**config.mk**
```make
export PLATFORM = ihp-sg13g2
export DESIGN_NAME = sr_flag_ctrl
export DESIGN_NICKNAME = d
export VERILOG_FILES = /design/src/rtl/sr_ctrl_pkg.sv /design/src/rtl/rr_arbiter.sv /design/src/rtl/sr_flag_ctrl.sv
export SDC_FILE = /design/constraint.sdc
export NUM_CORES = 1
export LEC_CHECK = 0
export ABC_AREA = 1
export ABC_CLOCK_PERIOD_IN_PS = 3700
export BUFFER_PORTS_ARGS = -buffer_cell sg13g2_buf_2
export CAP_MARGIN = 10
export CORE_ASPECT_RATIO = 0.6
export CORE_MARGIN = 20
export CORE_UTILIZATION = 54
export CTS_BUF_LIST = sg13g2_buf_4
export DETAILED_ROUTE_END_ITERATION = 10
export PLACE_DENSITY = 0.82
export SKIP_LAST_GASP = 1
export SLEW_MARGIN = 10
export SYNTH_ARGS = -nofsm -noshare
export SYNTH_HDL_FRONTEND = slang
export SYNTH_HIERARCHICAL = 1
export SYNTH_SLANG_ARGS = --single-unit
```
**constraint.sdc**
```tcl
create_clock -name clk -period 3.7 [get_ports clk]
set_clock_uncertainty 0.1 [all_clocks]
set_input_delay 0.185 -clock clk [delete_from_list [all_inputs] [get_ports clk]]
set_output_delay 0.185 -clock clk [all_outputs]
set_load 0.005 [all_outputs]
```
**src/rtl/sr_ctrl_pkg.sv**
```systemverilog
`default_nettype none
// ============================================================================
// Package  : sr_ctrl_pkg
// Brief    : Shared types and constants for the SR flag-bank sequencer.
// Revision : 1.0 - initial release
// ============================================================================
package sr_ctrl_pkg;

  // Sequencer states: one command moves IDLE -> DRIVE -> CHECK -> IDLE.
  typedef enum logic [1:0] {
    IDLE  = 2'd0,
    DRIVE = 2'd1,
    CHECK = 2'd2
  } state_e;

  // Command opcodes carried on req_op.
  localparam logic OP_SET = 1'b1;
  localparam logic OP_RST = 1'b0;

endpackage
`default_nettype wire

```
**src/rtl/rr_arbiter.sv**
```systemverilog
`default_nettype none
// ============================================================================
// Module   : rr_arbiter
// Brief    : Combinational round-robin pick of the first active request at or
//            after the priority pointer; one-hot grant plus encoded index.
// Revision : 1.0 - initial release
// ============================================================================
module rr_arbiter #(
  parameter int NREQ = 4,
  parameter int PW   = (NREQ > 1) ? $clog2(NREQ) : 1
) (
  input  logic [NREQ-1:0] req,
  input  logic [PW-1:0]   ptr,
  output logic [NREQ-1:0] grant,
  output logic [PW-1:0]   grant_idx,
  output logic            grant_vld
);

  // Scan NREQ positions starting at ptr, wrapping, and keep the first hit.
  always_comb begin
    int cand;
    cand      = 0;
    grant     = '0;
    grant_idx = '0;
    grant_vld = 1'b0;
    for (int i = 0; i < NREQ; i++) begin
      cand = (int'(ptr) + i) % NREQ;
      if (!grant_vld && req[PW'(cand)]) begin
        grant_vld          = 1'b1;
        grant[PW'(cand)]   = 1'b1;
        grant_idx          = PW'(cand);
      end
    end
  end

endmodule
`default_nettype wire

```
**src/rtl/sr_flag_ctrl.sv**
```systemverilog
`default_nettype none
// ============================================================================
// Module   : sr_flag_ctrl
// Brief    : Round-robin sequencer that writes a bank of SR flops with single
//            S or R pulses, verifies each write by reading Q back, retries a
//            bounded number of times and records a sticky error otherwise.
// Revision : 1.0 - initial release
// ============================================================================
module sr_flag_ctrl
  import sr_ctrl_pkg::*;
#(
  parameter int NREQ      = 4,
  parameter int NFLAG     = 8,
  parameter int IDXW      = 3,
  parameter int MAX_RETRY = 2,
  parameter int REQW      = (NREQ > 1) ? $clog2(NREQ) : 1
) (
  input  logic                 clk,
  input  logic                 rst_n,
  input  logic [NREQ-1:0]      req_valid,
  input  logic [NREQ-1:0]      req_op,
  input  logic [NREQ*IDXW-1:0] req_idx,
  output logic [NREQ-1:0]      req_ready,
  output logic [NFLAG-1:0]     flag_S,
  output logic [NFLAG-1:0]     flag_R,
  input  logic [NFLAG-1:0]     flag_Q,
  output logic                 done,
  output logic [REQW-1:0]      done_req,
  output logic                 err,
  output logic [IDXW-1:0]      err_idx,
  input  logic                 err_clr,
  output logic                 busy
);

  localparam int RW = (MAX_RETRY > 0) ? $clog2(MAX_RETRY + 1) : 1;

  state_e           state_q,   state_d;
  logic             cmd_op_q,  cmd_op_d;
  logic [IDXW-1:0]  cmd_idx_q, cmd_idx_d;
  logic [REQW-1:0]  cmd_req_q, cmd_req_d;
  logic [REQW-1:0]  ptr_q,     ptr_d;
  logic [RW-1:0]    retry_q,   retry_d;
  logic [NFLAG-1:0] flag_S_q,  flag_S_d;
  logic [NFLAG-1:0] flag_R_q,  flag_R_d;
  logic             done_q,    done_d;
  logic [REQW-1:0]  done_req_q, done_req_d;
  logic             err_q,     err_d;
  logic [IDXW-1:0]  err_idx_q, err_idx_d;

  logic [NREQ-1:0]  grant;
  logic [REQW-1:0]  grant_idx;
  logic             grant_vld;
  logic [IDXW-1:0]  sel_idx;
  logic             sel_op;
  logic             sel_in_range;
  logic [NFLAG-1:0] sel_mask;
  logic [NFLAG-1:0] cmd_mask;
  logic             q_match;
  logic             new_err;
  logic [IDXW-1:0]  new_err_idx;

  rr_arbiter #(
    .NREQ (NREQ),
    .PW   (REQW)
  ) u_arb (
    .req       (req_valid),
    .ptr       (ptr_q),
    .grant     (grant),
    .grant_idx (grant_idx),
    .grant_vld (grant_vld)
  );

  // Decode the winning requester's command and the latched command's target.
  always_comb begin
    sel_idx      = req_idx[grant_idx*IDXW +: IDXW];
    sel_op       = req_op[grant_idx];
    sel_in_range = (32'(sel_idx) < NFLAG);
    sel_mask     = NFLAG'(1'b1) << sel_idx;
    cmd_mask     = NFLAG'(1'b1) << cmd_idx_q;
    q_match      = ((flag_Q & cmd_mask) != '0) == cmd_op_q;
  end

  // Next-state, command latch, S/R pulse decode and error bookkeeping.
  always_comb begin
    state_d     = state_q;
    cmd_op_d    = cmd_op_q;
    cmd_idx_d   = cmd_idx_q;
    cmd_req_d   = cmd_req_q;
    ptr_d       = ptr_q;
    retry_d     = retry_q;
    flag_S_d    = '0;
    flag_R_d    = '0;
    done_d      = 1'b0;
    done_req_d  = done_req_q;
    err_d       = err_q;
    err_idx_d   = err_idx_q;
    req_ready   = '0;
    new_err     = 1'b0;
    new_err_idx = '0;

    if (err_clr) begin
      err_d     = 1'b0;
      err_idx_d = '0;
    end

    unique case (state_q)
      IDLE: begin
        if (grant_vld) begin
          // Grant is suppressed while reset is held so no handshake can complete.
          req_ready = rst_n ? grant : '0;
          cmd_op_d  = sel_op;
          cmd_idx_d = sel_idx;
          cmd_req_d = grant_idx;
          ptr_d     = (grant_idx == REQW'(NREQ - 1)) ? '0 : grant_idx + 1'b1;
          if (sel_in_range) begin
            state_d  = DRIVE;
            retry_d  = '0;
            // S/R are registered: loading them now puts the pulse in DRIVE.
            flag_S_d = (sel_op == OP_SET) ? sel_mask : '0;
            flag_R_d = (sel_op == OP_RST) ? sel_mask : '0;
          end else begin
            new_err     = 1'b1;
            new_err_idx = sel_idx;
          end
        end
      end
      DRIVE: begin
        state_d = CHECK;
      end
      CHECK: begin
        if (q_match) begin
          done_d     = 1'b1;
          done_req_d = cmd_req_q;
          retry_d    = '0;
          state_d    = IDLE;
        end else if (32'(retry_q) < MAX_RETRY) begin
          retry_d  = retry_q + 1'b1;
          state_d  = DRIVE;
          flag_S_d = (cmd_op_q == OP_SET) ? cmd_mask : '0;
          flag_R_d = (cmd_op_q == OP_RST) ? cmd_mask : '0;
        end else begin
          new_err     = 1'b1;
          new_err_idx = cmd_idx_q;
          retry_d     = '0;
          state_d     = IDLE;
        end
      end
      default: begin
        state_d = IDLE;
      end
    endcase

    // A new error overrides a same-cycle clear; the index is kept from the
    // first error since the flag was last clear.
    if (new_err) begin
      err_d = 1'b1;
      if (!err_q || err_clr) begin
        err_idx_d = new_err_idx;
      end
    end
  end

  // State and output registers; reset drops any in-flight command.
  always_ff @(posedge clk or negedge rst_n) begin
    if (!rst_n) begin
      state_q    <= IDLE;
      cmd_op_q   <= 1'b0;
      cmd_idx_q  <= '0;
      cmd_req_q  <= '0;
      ptr_q      <= '0;
      retry_q    <= '0;
      flag_S_q   <= '0;
      flag_R_q   <= '0;
      done_q     <= 1'b0;
      done_req_q <= '0;
      err_q      <= 1'b0;
      err_idx_q  <= '0;
    end else begin
      state_q    <= state_d;
      cmd_op_q   <= cmd_op_d;
      cmd_idx_q  <= cmd_idx_d;
      cmd_req_q  <= cmd_req_d;
      ptr_q      <= ptr_d;
      retry_q    <= retry_d;
      flag_S_q   <= flag_S_d;
      flag_R_q   <= flag_R_d;
      done_q     <= done_d;
      done_req_q <= done_req_d;
      err_q      <= err_d;
      err_idx_q  <= err_idx_d;
    end
  end

  assign flag_S   = flag_S_q;
  assign flag_R   = flag_R_q;
  assign done     = done_q;
  assign done_req = done_req_q;
  assign err      = err_q;
  assign err_idx  = err_idx_q;
  assign busy     = (state_q != IDLE);

endmodule
`default_nettype wire

```
==> results of run 1 <==
==> worst reg2reg max path, stage by stage, from the launching register on <==
cell and delay, ns:
dfrbpq_1 0.21, buf_1 0.24, inv_8 0.08, nand2_2 0.07
nand2_2 0.07, nor2_1 0.13, o21ai_1 0.10, nand3b_1 0.29
inv_1 0.16, a21oi_1 0.06, o21ai_1 0.05, nand2_1 0.18
inv_1 0.13, nand2_1 0.11, o21ai_1 0.12
==> cells in the final DEF, fill, tap and decap left out, drive strengths merged <==
| cell type | count |
|---|---|
| a21o | 2 |
| a21oi | 13 |
| buf | 80 |
| dfrbpq | 35 |
| inv | 41 |
| nand2 | 79 |
| nand2b | 4 |
| nand3 | 19 |
| nand3b | 1 |
| nand4 | 3 |
| nor2 | 24 |
| nor2b | 12 |
| nor3 | 2 |
| nor4 | 6 |
| o21ai | 34 |
| tielo | 2 |
| xnor2 | 1 |
| xor2 | 1 |
==> area by class of cell <==
cell class,count,area (µm²),area share
Clock buffer,9,131,0.0292
Clock inverter,5,27.2,0.00609
Inverter,36,218,0.0487
Multi-Input combinational cell,201,1750,0.391
Sequential cell,35,1710,0.384
Tie cell,2,14.5,0.00325
Timing Repair Buffer,71,617,0.138
==> flip-flops by register name (all words and copies together), names as in the netlist, 2 cells and up <==
register   count
flag_R         8
err_idx        3
state_q        2
flag_S         8
retry_q        2
cmd_req_q      2
ptr_q          2
done_req       2
cmd_idx_q      3
==> layer usage <==
layer   track usage  wire, µm
Metal5            0         0
Metal4            0       212
Metal3        0.138      4350
Metal2        0.168      3710
==> final timing paths <==
path                            start         end  cells after the start
max                          ptr_q[0]   flag_S[7]                     14
max in group asynchronous       rst_n  err_idx[1]                      4
max reg2reg                  ptr_q[0]   flag_S[7]                     14
min reg2reg                state_q[1]  state_q[1]                      1
min in group asynchronous       rst_n   flag_S[0]                      2
min                           err_clr  err_idx[0]                      4
==> metrics by stage <==
step / cell area [µm²] / setup WS [ns] / util / hold slack (ns) / std cells
after floorplan: 3890 / 2.04 / - / 0.147 / 286
after global placement: 4310 / 1.63 / 0.654 / 0.159 / 345
after detailed placement: 4310 / 1.53 / 0.654 / 0.172 / 345
after CTS: 4470 / 1.52 / 0.678 / 0.0754 / 359
after global routing: 4470 / 1.24 / 0.678 / 0.0756 / 359
final: 4470 / 1.46 / 0.678 / 0.0797 / 359
==> kinds of logic after synthesis <==
group                     after synthesis
AOI/OAI and AO/OA                      49
buffers and inverters                  48
xor gates and xnor gates                2
other                                   1
and+or+nand+nor                       150
DFF                                    35
==> summary.txt, run 1 <==
GRT
  – GRT Util Overall: 0.0757
  – Pin count of the biggest net entering global routing: 9
  – Total gr overflow: 0
  – Vias in the first global route: 2125
  – Initial antenna violation count: 0
  – Global-route wire length before repair: 13100 µm

Floorplan
  – Chip Height: approximately 110 µm
  – Chip width: 150 µm
  – Core Area: 6590 µm²
  – Starting Density: 0.590
  – Rows: 16
  – Ports: 59
  – N_taps: 0
  – Total Die Area: 15800 µm²

Yosys
  – Post-synthesis mux area share: 0
  – Compound-Gate Fraction of Synth Area: 0.116
  – Main synth FF type: dfrbpq_1
  – Seq/Total Area, Yosys: 0.441
  – Post-Syn Area: 3890 µm²
  – Synthesized instance count: 285
  – Synth Area per Inst: 13.6 µm²
  – Synth cell count leaders: 66 x nand2_1, 35 x dfrbpq_1, 34 x o21ai_1, 32 x inv_1, 20 x nor2_1
  – Synth top area share: 0.441
  – Synth unique cells: 29
  – Synth area leaders: dfrbpq_1 44%, nand2_1 12%, o21ai_1 7.9%, inv_1 4.5%, nand3_1 4.4%
  – Main combinational cell family by area after synthesis: simple AND/OR/NAND/NOR gates
  – Post-synthesis simple-gate area fraction: 0.326
  – Top-count cell post-synth: nand2_1
  – Synth area leader: dfrbpq_1
  – XOR/XNOR share of the synthesized area: 0.00747
  – Yosys reg bits: 35
  – YS warnings: 4

CTS
  – CTS Buf Count: 9
  – Reg clk slew, reported paths: 0.04 ns
  – Clock Latency Late Sink: 0.22 ns
  – Setup bufs post-CTS: 0
  – TritonCTS clock tree: built
  – Clk sinks: 35
  – # resized after CTS: 0
  – CTS max path bufs: 2
  – CTS Hold Buffers Added: 0
  – Max H-tree Level: 3
  – Clk root buf: buf_4

Detailed routing
  – 1st-pass router iterations: 4
  – Via count: 2062
  – Drt total wl: 8270 µm
  – Initial DRC Count: 122
  – Post-DR vias/cell: approximately 5.7
  – WL/cell: between 20 and 25 µm
  – Post-DRT Antenna Nets: 0
  – Detailed-route DRC error count: 0

Final layout
  – Area delta synth->final: 15.0%
  – Layout cell share with drive strength beyond 1: 0.245
  – Final net count: 387
  – Ant diodes: 0
  – FILL cells: ~350

Setup path
  – Slowest cell on the critical path: nand3b_1
  – CP Launch Type: register
  – Critical path's top delay family: simple AND/OR/NAND/NOR gates
  – WP buf/inv: 4
  – Slowest stage delay, CP: 0.29 ns
  – Crit path capture type: register
  – Worst Path Max Fanout: 8
  – FF-to-FF setup slack: 1.46 ns
  – Path type of the worst setup path: reg2reg
  – Most Frequent Cell on Critical Path: o21ai_1
  – Req. time, crit path: 3.68 ns
  – Cells along the critical path: buf_1 -> inv_8 -> nand2_2 -> nand2_2 -> nor2_1 -> o21ai_1 -> nand3b_1 -> inv_1 -> a21oi_1 -> o21ai_1 -> nand2_1 -> inv_1 -> nand2_1 -> o21ai_1
  – CP Data Arrival Time: ~2.2 ns

Placed design
  – DP HPWL: 6870 µm
  – IO Port Bufs: 56
  – GP Congestion: 0.579

Timing
  – Max Transition Viols Final: 0
  – Tmin final: roughly 2.2 ns
  – Fmax: about 450 MHz
  – Fin crit share: 0.606
  – Rel. slew slack: 0.853
  – Setup TNS: 0 ns
  – Max-fanout violation count: 0
  – Setup violators final: 0
  – RSZ-0062 raised after global routing: false
  – Hold Vio Cnt, Final: 0
  – Worst-Margin Slew: 0.368 ns

Hold path
  – Hold/Removal Path Class: in2reg

Run status
  – Status: complete, no violations

Run
  – Maxcap violations: 0
Power of run 1 is not shown: default switching activity piles up to over one toggle a cycle in this logic, so the estimate is an artifact.
==> run 2, diff against run 1 <==
--- a/config.mk
+++ b/config.mk
@@ -5,16 +5,16 @@
 export SDC_FILE = /design/constraint.sdc
 export NUM_CORES = 1
 export LEC_CHECK = 0
-export ABC_AREA = 1
-export ABC_CLOCK_PERIOD_IN_PS = 3700
+export ABC_AREA = 0
+export ABC_CLOCK_PERIOD_IN_PS = 1900
 export BUFFER_PORTS_ARGS = -buffer_cell sg13g2_buf_2
 export CAP_MARGIN = 10
 export CORE_ASPECT_RATIO = 0.6
 export CORE_MARGIN = 20
-export CORE_UTILIZATION = 54
+export CORE_UTILIZATION = 48
 export CTS_BUF_LIST = sg13g2_buf_4
 export DETAILED_ROUTE_END_ITERATION = 10
-export PLACE_DENSITY = 0.82
+export PLACE_DENSITY = 0.79
 export SKIP_LAST_GASP = 1
 export SLEW_MARGIN = 10
 export SYNTH_ARGS = -nofsm -noshare
==> constraint.sdc (replaced) <==
create_clock -name clk -period 1.9 [get_ports clk]
set_clock_uncertainty 0.1 [all_clocks]
set_input_delay 0.095 -clock clk [delete_from_list [all_inputs] [get_ports clk]]
set_output_delay 0.095 -clock clk [all_outputs]
set_load 0.005 [all_outputs]
==> run 2 against run 1 <==
Effect of this change: register-to-register slack worse by 1.3 ns; via count down 24%; final area down 10%; critical path depth down 4; critical path type unchanged; critical endpoint is now flag_S[0].
==> summary.txt, run 2 <==
Setup path
  – Slowest cell on the critical path: mux4_1
  – CP Launch Type: register
  – Slowest stage delay, CP: ~0.29 ns
  – CP Data Arrival Time: 1.75 ns
  – Worst Path Max Fanout: 7
  – Cells along the critical path: buf_1 -> nand2_2 -> a21oi_1 -> a221oi_1 -> buf_1 -> mux4_1 -> nand2_1 -> nor2_1 -> nand2_1 -> o21ai_1
  – RR Startpoint: ptr_q[1]
  – Req. time, crit path: between 1.5 and 2 ns
  – FF-to-FF setup slack: 0.14 ns
  – Crit path capture type: register
  – Worst R2R End: flag_S[0]
  – FF-to-FF path depth: 10
  – Path type of the worst setup path: reg2reg

Timing
  – Worst-Margin Slew: approximately 0.32 ns
  – Fmax: 567 MHz
  – Setup violators final: 0
  – RSZ-0062 raised after global routing: false
  – Max Transition Viols Final: 0
  – Rel. slew slack: 0.873
  – Setup TNS: 0 ns
  – Max-fanout violation count: 0
  – Tmin final: 1.76 ns
  – Fin crit share: 0.928
  – Hold Vio Cnt, Final: 0

Run status
  – Status: complete, no violations

Final layout
  – Ant diodes: 0
  – Layout cell share with drive strength beyond 1: 0.268
  – Final instance area: between 4000 and 5000 µm²
  – Commonest non-fill, non-tap cell in the layout: buf_2
  – Layout Cells excl Fill: 269
  – Final net count: 297
  – Area delta synth->final: 21.2%
  – Leading cell types in the layout, fill and taps excluded: 56 x buf_2, 35 x dfrbpq_1, 33 x nand2_1

CTS
  – Clk sinks: 35
  – Clock Latency Late Sink: 0.23 ns
  – Reg clk slew, reported paths: about 0.040 ns
  – CTS Buf Count: 9
  – Setup bufs post-CTS: 0
  – Clk root buf: buf_4
  – CTS max path bufs: 2
  – TritonCTS clock tree: built
  – Max H-tree Level: 3

GRT
  – Metal2 routing resource usage after global routing: 0.123
  – Vias in the first global route: 1669
  – Routing usage on Metal4: 0
  – Global-route wire length before repair: 10400 µm
  – GRT Util Overall: 0.0622
  – Initial antenna violation count: 0
  – GR Util Metal3: 0.125
  – Most crowded layer after global routing: Metal3
  – Total gr overflow: 0
  – Pin count of the biggest net entering global routing: 9

Yosys
  – Synth top area share: 0.518
  – Seq/Total Area, Yosys: 0.518
  – Synth area leader: dfrbpq_1
  – Synth Area per Inst: about 17 µm²
  – Post-Syn Area: between 3000 and 4000 µm²
  – Yosys reg bits: 35
  – YS warnings: 4
  – Synth cell count leaders: 35 x dfrbpq_1, 33 x nand2_1, 27 x o21ai_1, 12 x and2_1, 11 x nor2_1
  – Top-count cell post-synth: dfrbpq_1
  – Main synth FF type: dfrbpq_1
  – Synth area leaders: dfrbpq_1 52%, o21ai_1 7.4%, nand2_1 7.2%, mux4_1 4.6%, mux2_1 4.4%
  – Synthesized instance count: 193
  – Synth unique cells: 31

Floorplan
  – Ports: 59
  – Chip Height: 104 µm
  – Rows: 16
  – Starting Density: 0.514
  – Total Die Area: about 15000 µm²
  – N_taps: 0
  – Core Area: between 6000 and 7000 µm²
  – Chip width: 147 µm

Hold path
  – Hold Path Sink: retry_q[0]
  – Hold/Removal Path Class: reg2reg
  – Worst Hold Launch: retry_q[0]
  – Hold depth: 1

Pwr
  – Leak: 0.172 µW
  – Cell Pwr Density: 645 nW/µm²
  – Max IR drop VDD: between 4000 and 5000 µV

Detailed routing
  – Drt total wl: approximately 6800 µm
  – WL/cell: 25.3 µm
  – 1st-pass router iterations: 4
  – Post-DRT Antenna Nets: 0
  – Via count: 1560
  – Initial DRC Count: just under 80
  – Detailed-route DRC error count: 0
  – Post-DR vias/cell: 5.80

Placed design
  – Instance area after placement: 3810 µm²
  – Placed insts: between 200 and 300
  – IO Port Bufs: between 50 and 60
  – DP HPWL: 5530 µm
  – GP Congestion: 0.607

Run
  – Maxcap violations: 0
-- run 2: timing repair --
action,4_1_cts,5_1_grt
setup endpoints to repair,0,3
hold buffers,2,0
endpoints found under the hold margin,8,0
resized for setup,0,1
-- run 2: area by class of cell --
cell class | instances | area (µm²)
clock buffers | 9 | 131
inverters | 7 | 39.9
multi-input cells | 142 | 1460
clock inverters | 5 | 27.2
repair buffers | 69 | 621
flip-flops and latches | 35 | 1710
tie cells | 2 | 14.5
fillers | 345 | 2430
-- run 2: worst max path at each step --
stage          slack, ns        end  startpoint  cells after the start
6_report            0.14  flag_S[0]    ptr_q[1]                     10
5_1_grt             0.01  flag_R[1]    ptr_q[1]                     10
3_3_place_gp        0.20  flag_R[6]    ptr_q[1]                      9
4_1_cts             0.13  flag_R[2]    ptr_q[1]                      9
2_1_floorplan       0.43  flag_R[6]    ptr_q[1]                      8
3_5_place_dp        0.15  flag_R[2]    ptr_q[1]                      9
-- run 2: per-stage QoR --
stage	total power, µW	setup slack (ns)	utilization	hold WS, ns
2_1_floorplan	2000	0.434	-	0.0920
3_3_place_gp	2210	0.204	0.592	0.184
3_5_place_dp	2230	0.155	0.592	0.186
4_1_cts	2590	0.130	0.621	0.176
5_1_grt	2720	0.0138	0.622	0.199
6_report	2590	0.137	0.622	0.195
-- run 2: critical path: cells and delay by family (launching register included) --
kind	cells	cell delay, ns
AND/OR/NAND/NOR	4	0.41
buffers and inverters	2	0.37
multiplexers	1	0.29
flip-flops	1	0.23
AO/OA/AOI/OAI	3	0.21
-- run 2: cell families (layout without fill, tap and decap cells) --
| logic type | count (synthesis) | in the layout | synth area share |
|---|---|---|---|
| XOR/XNOR | 2 | 2 | 0.00877 |
| buffers and inverters | 15 | 90 | 0.0395 |
| other | 1 | 2 | 0.00219 |
| flip-flops | 35 | 35 | 0.518 |
| multiplexers | 12 | 12 | 0.0899 |
| AO/OA/AOI/OAI | 37 | 37 | 0.111 |
| AND/OR/NAND/NOR | 91 | 91 | 0.230 |
-- run 2: where the power goes --
| part | internal (µW) | switching [µW] |
|---|---|---|
| logic | 398 | 455 |
| registers | 1280 | 99.3 |
| clock network | 181 | 173 |
-- run 2: per-layer routing --
layer   part of all wire  wire, µm
Metal2              0.41      2780
Metal3              0.57      3840
Metal4             0.026       176
Metal5                 0         0
No activity file was read; power rests on OpenSTA's default activity.
